--- src/rtl/fault_campaign_ctrl.sv ---
// rtl/fault_campaign_ctrl.sv - sequences a B-range sweep over every fault location/type
// and accumulates detected/masked statistics against a golden result.
module fault_campaign_ctrl #(
  parameter int B_W   = 4,
  parameter int A_W   = 8,
  parameter int Y_W   = 8,
  parameter int CNT_W = 9
) (
  input  logic             clk,
  input  logic             reset,
  input  logic             start,
  input  logic [A_W-1:0]   a_cfg,
  input  logic [B_W-1:0]   b_lo,
  input  logic [B_W-1:0]   b_hi,
  input  logic [Y_W-1:0]   y_in,
  output logic [B_W-1:0]   b_out,
  output logic [A_W-1:0]   a_out,
  output logic [2:0]       f_loc,
  output logic [1:0]       f_type,
  output logic             busy,
  output logic             done,
  output logic             err,
  output logic [CNT_W-1:0] det_cnt,
  output logic [CNT_W-1:0] mask_cnt,
  output logic [7:0]       det_loc
);

  typedef enum logic [1:0] {S_IDLE, S_GOLD, S_INJ, S_DONE} state_t;

  state_t         state;
  logic [B_W-1:0] b_hi_q;
  logic [Y_W-1:0] golden;

  always_ff @(posedge clk) begin
    if (reset) begin
      state    <= S_IDLE;
      b_hi_q   <= '0;
      golden   <= '0;
      b_out    <= '0;
      a_out    <= '0;
      f_loc    <= '0;
      f_type   <= '0;
      busy     <= 1'b0;
      done     <= 1'b0;
      err      <= 1'b0;
      det_cnt  <= '0;
      mask_cnt <= '0;
      det_loc  <= '0;
    end else begin
      done <= 1'b0;
      case (state)
        S_IDLE: begin
          if (start) begin
            det_cnt  <= '0;
            mask_cnt <= '0;
            det_loc  <= '0;
            b_hi_q   <= b_hi;
            if (a_cfg == '0 || b_lo > b_hi) begin
              err   <= 1'b1;
              done  <= 1'b1;
              state <= S_DONE;
            end else begin
              err    <= 1'b0;
              b_out  <= b_lo;
              a_out  <= a_cfg;
              f_loc  <= '0;
              f_type <= 2'b00;
              busy   <= 1'b1;
              state  <= S_GOLD;
            end
          end
        end
        S_GOLD: begin
          golden <= y_in;
          f_loc  <= '0;
          f_type <= 2'b01;
          state  <= S_INJ;
        end
        S_INJ: begin
          // datapath is combinational, so y_in already reflects this cycle's fault
          if (y_in != golden) begin
            det_cnt          <= det_cnt + CNT_W'(1);
            det_loc[f_loc]   <= 1'b1;
          end else begin
            mask_cnt <= mask_cnt + CNT_W'(1);
          end
          if (f_type != 2'b11) begin
            f_type <= f_type + 2'd1;
          end else if (f_loc != 3'd7) begin
            f_loc  <= f_loc + 3'd1;
            f_type <= 2'b01;
          end else if (b_out == b_hi_q) begin
            // compare before increment so b_hi at full scale never wraps
            f_loc  <= '0;
            f_type <= 2'b00;
            busy   <= 1'b0;
            done   <= 1'b1;
            state  <= S_DONE;
          end else begin
            b_out  <= b_out + B_W'(1);
            f_loc  <= '0;
            f_type <= 2'b00;
            state  <= S_GOLD;
          end
        end
        S_DONE: begin
          state <= S_IDLE;
        end
        default: state <= S_IDLE;
      endcase
    end
  end

endmodule

--- config.mk ---
export PLATFORM = ihp-sg13g2
export DESIGN_NAME = fault_campaign_ctrl
export DESIGN_NICKNAME = d
export VERILOG_FILES = /design/src/rtl/fault_campaign_ctrl.sv
export SDC_FILE = /design/constraint.sdc
export NUM_CORES = 1
export LEC_CHECK = 0
export BUFFER_PORTS_ARGS = -buffer_cell sg13g2_buf_2
export CAP_MARGIN = 20
export CORE_AREA = 17 17 149 152
export DETAILED_ROUTE_END_ITERATION = 10
export DIE_AREA = 0 0 166 169
export PLACE_DENSITY = 0.61
export SLEW_MARGIN = 5
export SYNTH_ARGS = -nofsm -noshare
export SYNTH_HDL_FRONTEND = slang
export SYNTH_SLANG_ARGS = --single-unit
export TNS_END_PERCENT = 50
--- constraint.sdc ---
create_clock -name clk -period 1.31 [get_ports clk]
set_input_delay 0 -clock clk [delete_from_list [all_inputs] [get_ports clk]]
set_output_delay 0 -clock clk [all_outputs]
set_load 0.02 [all_outputs]
Word level (Yosys, flattened, before mapping):

Index checks and enable logic that the tools add are counted.

* bits in registers: 60
* output and inout bits: 46
* logic and storage cells: 97

* add/subtract/negate cells: 5
* order comparisons: 3
* eq/ne operators: 15
* muxes and demuxes: 44
* bitwise gates (word level): 2
* reduce and logical (&&, ||, !) cells: 15

Operators with widths (number)
* $pmux 9 s2: 2
* $mux 9: 3
* $mux 4: 5
* $add 9x1->9 const B: 2
* $ne 2x2->1 const B: 9
* $mux 2: 8
* $mux 8: 2
* $pmux 8 s2: 1
* $reduce_and 3->1: 5
* $mux 1: 12
* $mux 3: 4
* $reduce_and 6->1: 2
* $pmux 3 s3: 1
* $logic_not 8->1: 1
* $ne 8x8->1: 1
* $or 8x8->8: 1
* $pmux 2 s4: 1
* $pmux 4 s2: 1
* $pmux 2 s3: 1
* $add 4x1->4 const B: 1
* $eq 2x2->1 const B: 2
* $eq 4x4->1: 1
* $gt 4x4->1: 1
* $lt 3x4->1 const B: 1
* 15 further kinds: 16

Depth between registers and ports, before layout:

* word-level depth: 7
* mapped depth: 7

Worst setup path after synthesis:

OpenSTA, ideal clock, no wires.

* kind: reg-to-reg
* start point: reg state[0]
* end point: reg mask_cnt[3]
* library setup time: 118 ps
* arrival: 991 ps
* slack: 201 ps
* cell stages (with the launch flop): 7
* buffers on the path: 1
* clock period less this slack: 1109 ps
* cell sequence: dfrbpq_1 nand2b_2 nor2_1 and3_1 buf_8 nand4_1 mux2_1

* longest elaborated chain between the ends: 3

Ends and longest elaborated chain
* from (decl): line 30 `state_t state;`
* from (signal assigned): line 36 `state <= S_IDLE;`
* from (signal assigned): line 61 `state <= S_DONE;`
* from (signal assigned): line 69 `state <= S_GOLD;`
* $eq 2x2->1 or $logic_not 2->1 (tied branches): line 51 `case (state)`
* $ne 2x2->1 (no line) or $reduce_bool 2->1 (tied branches)
* $reduce_and 3->1 (no line)
* to (signal assigned): line 85 `mask_cnt <= mask_cnt + CNT_W'(1);`
* to (decl): line 24 `output logic [CNT_W-1:0] mask_cnt,`

Several ways; a longest one is shown, not always the timed one.
A chain may end at the register's enable or synchronous reset.

Final worst setup path:

* start point: reg state[1]
* end point: reg det_cnt[5]

* longest elaborated chain between the ends: 3

Ends and longest elaborated chain
* $eq 2x2->1 or $logic_not 2->1 (tied branches): line 51
* $ne 2x2->1 (no line) or $reduce_bool 2->1 (tied branches)
* $reduce_and 3->1 (no line)
* to (signal assigned): line 82 `det_cnt <= det_cnt + CNT_W'(1);`
* to (decl): line 23 `output logic [CNT_W-1:0] det_cnt,`

Several ways; a longest one is shown, not always the timed one.

==> results.cfg <==
[run_status]
status = finished, violations left
violations = fanout limit

[cells_and_area]
fillers = 1027
drive_above_1_share = 0.186
fin_area_mm2 = 0.00828
n_antenna_cell = 0
final_cells = 602
area_growth_pct = 32.4
final_util = 0.476
final_nets = 627

[clocking]
cts_buffers = 17
tritoncts = built
clk_latency_ns = 0.33
cts_num_sinks = 60
cts-root-buf = buf_4
path_clk_slew_ns = 0.03
clockBufferDepth = 2
cts_max_level = 4

[placement]
dpl.hpwl_mm = 10.2
place_congestion = 0.535
io_buffers = 72
dp.cells = 554
placed_area_mm2 = 0.00743

[pwr]
leakagePower_uw = 0.617
p_clk_frac = 0.318
switchingPower_uw = 856
ir_worst_vdd_uv = 6850
seqPwrFrac = 0.572
swShare = 0.188
combinationalPowerShare = 0.111
internal_power_uw = 3700
power_uw = 4560
powerDensity_mw_per_mm2 = 551

[global_route]
antenna_found_initial = 0
grt_max_degree = 17
overflow = 0
grt_pass1_vias = 3316
grt_pass1_wl_mm = 20.7
grt_use_total = 0.0642

[hold_path]
hold_class = primary input to flip-flop

[setup_path]
required_ns = 1.51
max_stage_delay_ns = 0.23
worst-setup-path-type = flip-flop to flip-flop
cp-end-kind = flip-flop
crit_buf_inv = 3
slowest_stage = dfrbpq_2
crit_arrival_ns = 1.40
cp_top_family = simple AND/OR/NAND/NOR gates
start_kind = flip-flop
path_cells = buf_1, inv_2, a21oi_1, buf_1, nand4_1, or4_2, o21ai_1
cp_max_fo = 8
cp_common_cell = buf_1

[logic_synthesis]
ys_seq_area_frac = 0.470
yosysUniqueCellTypes = 40
synth.ff_latch_count = 60
synth_warnings = 1
synthesis.area_mm2 = 0.00625
syn_avg_cell_area_um2 = 15.6
synth_cells = 402

[floorplan]
start_util = 0.359
taps = 0
core_area_mm2 = 0.0174
rows = 35
die_area_mm2 = 0.0281
die_w_um = 166
die_h_um = 169
ios = 73

[detailed_routing]
vias = 3246
drt_iter0_markers = 155
via_per_inst = 5.39
drt_first_pass_iters = 4
wl_metal3_mm = 5.91
drc = 0
antenna_left = 0
wire_per_inst_um = 22.1
wl_mm = 13.3
wl_metal2_mm = 7.26
routed-wl-metal4_um = 145

[sta]
timing.hold.ws_ns = 0.0430
finalSetupViolations = 0
drv_fanout = 1
tightest_slew_ns = 0.376
period_needed_ns = 1.20
drv_slew = 0
slew_headroom = 0.850
hold_viol = 0
finClkSkew_ns = 0.00635
period_share = 0.916
rsz0062_at_grt = yes
timing.fmax_mhz = 833

[run]
maxCapViolations = 0
## cells in the mapped netlist (all sizes together)
library cell  count  area share
or2               5      0.0073
nor3              5      0.0084
mux2              6       0.018
nand2b            6      0.0096
and2             13       0.019
o21ai            27       0.039
nor4              6       0.014
a221oi            6       0.014
tiehi             1      0.0012
nand3            34       0.049
or3               4      0.0084
and3              6       0.012
buf              22       0.036
inv              25       0.022
nor2             27       0.032
a22oi             6       0.010
dfrbpq           60        0.47
a21o             15       0.030
and4              4      0.0093
or4               4      0.0099
xor2             12       0.028
a21oi            37       0.054
xnor2             2      0.0046
nand2            48       0.057
nand3b            3      0.0061
nand4            12       0.021
nor2b             6      0.0093
## tightest hold or removal path, cell delays in order
cell     delay (ns)
buf_2          0.07
nand2_1        0.04
a21oi_1        0.08
nand3_1        0.06
nand3_1        0.08
## area by class of cell
type,instances,area [um2],area share
Multi-Input combinational cell,294,2950,0.356
Inverter,25,138,0.0167
Timing Repair Buffer,142,1400,0.169
Clock inverter,4,21.8,0.00263
Tie cell,60,435,0.0526
Clock buffer,17,392,0.0473
Sequential cell,60,2940,0.355
## cells by family (layout without fill, tap and decap cells)
kind of cell    after synthesis  in the layout  share of synthesized area
simple gates                183            183                      0.273
compound gates               91             91                      0.148
flops                        60             60                      0.470
buf+inv                      47            188                     0.0583
xor+xnor                     14             14                     0.0325
mux                           6              6                     0.0177
other cells                   1             60                    0.00116
## power by group through the flow
stage / combinational (uW) / clock (uW) / sequential [uW]
after floorplan: 256 / 0 / 2650
after global placement: 443 / 0 / 2630
after detailed placement: 451 / 0 / 2630
after CTS: 499 / 1500 / 2610
after global routing: 557 / 1580 / 2610
final: 505 / 1450 / 2610
## cells in the final DEF, fill, tap and decap left out, types with 3 or more instances in the layout
cell type and instances:
nor2_1 25, and4_1 3, nor2b_1 5, and3_1 5
nand2_1 45, tiehi 60, a221oi_1 6, buf_1 40
nand3b_1 3, buf_8 16, mux2_1 5, xor2_1 12
inv_1 28, nand2b_1 5, nand3_1 34, o21ai_1 27
dlygate4sd3_1 25, nor4_1 4, or3_1 3, nand4_1 12
a21o_1 15, a22oi_1 6, a21oi_1 37, and2_1 13
or2_1 5, nand2_2 3, nor3_1 4, dfrbpq_1 59
buf_2 76
## routing by layer
| layer | share of wire | vias to the layer above | GRT usage |
|---|---|---|---|
| Metal1 | - | 1786 | - |
| Metal2 | 0.55 | 1430 | 0.159 |
| Metal3 | 0.44 | 30 | 0.105 |
| Metal4 | 0.011 | 0 | 0 |
| Metal5 | 0 | - | 0 |
## registers in the layout (all words and copies together) (netlist names)
register  cells
a_out         8
b_hi_q        4
b_out         4
busy          1
det_cnt       9
det_loc       8
done          1
err           1
f_loc         3
f_type        2
golden        8
mask_cnt      9
state         2
## worst paths after layout
kind | start | to | slack [ns] | cells after the start
setup / recovery | state[1]$_SDFFE_PP0P_ | det_cnt[5]$_SDFFE_PP0P_ | 0.11 | 7
hold / removal | b_lo[1] | b_out[1]$_SDFFE_PP0P_ | 0.04 | 5
setup reg to reg | state[1]$_SDFFE_PP0P_ | det_cnt[5]$_SDFFE_PP0P_ | 0.11 | 7
hold reg to reg | det_loc[4]$_SDFFE_PP0P_ | det_loc[4]$_SDFFE_PP0P_ | 0.28 | 2
## per-stage QoR
stage / setup WS, ns / TNS, ns
after floorplan: 0.201 / 0
after global placement: 0.101 / 0
after detailed placement: 0.0740 / 0
after CTS: 0.0606 / 0
after global routing: -0.000722 / -0.000722
final: 0.110 / 0
## repair_timing
item	CTS	global route
endpoints found under the hold margin	27	0
setup endpoints to repair	0	27
setup buffers	0	2
hold buffers	25	0
gates resized for setup	0	5
Power figures use the tool's default switching activity.
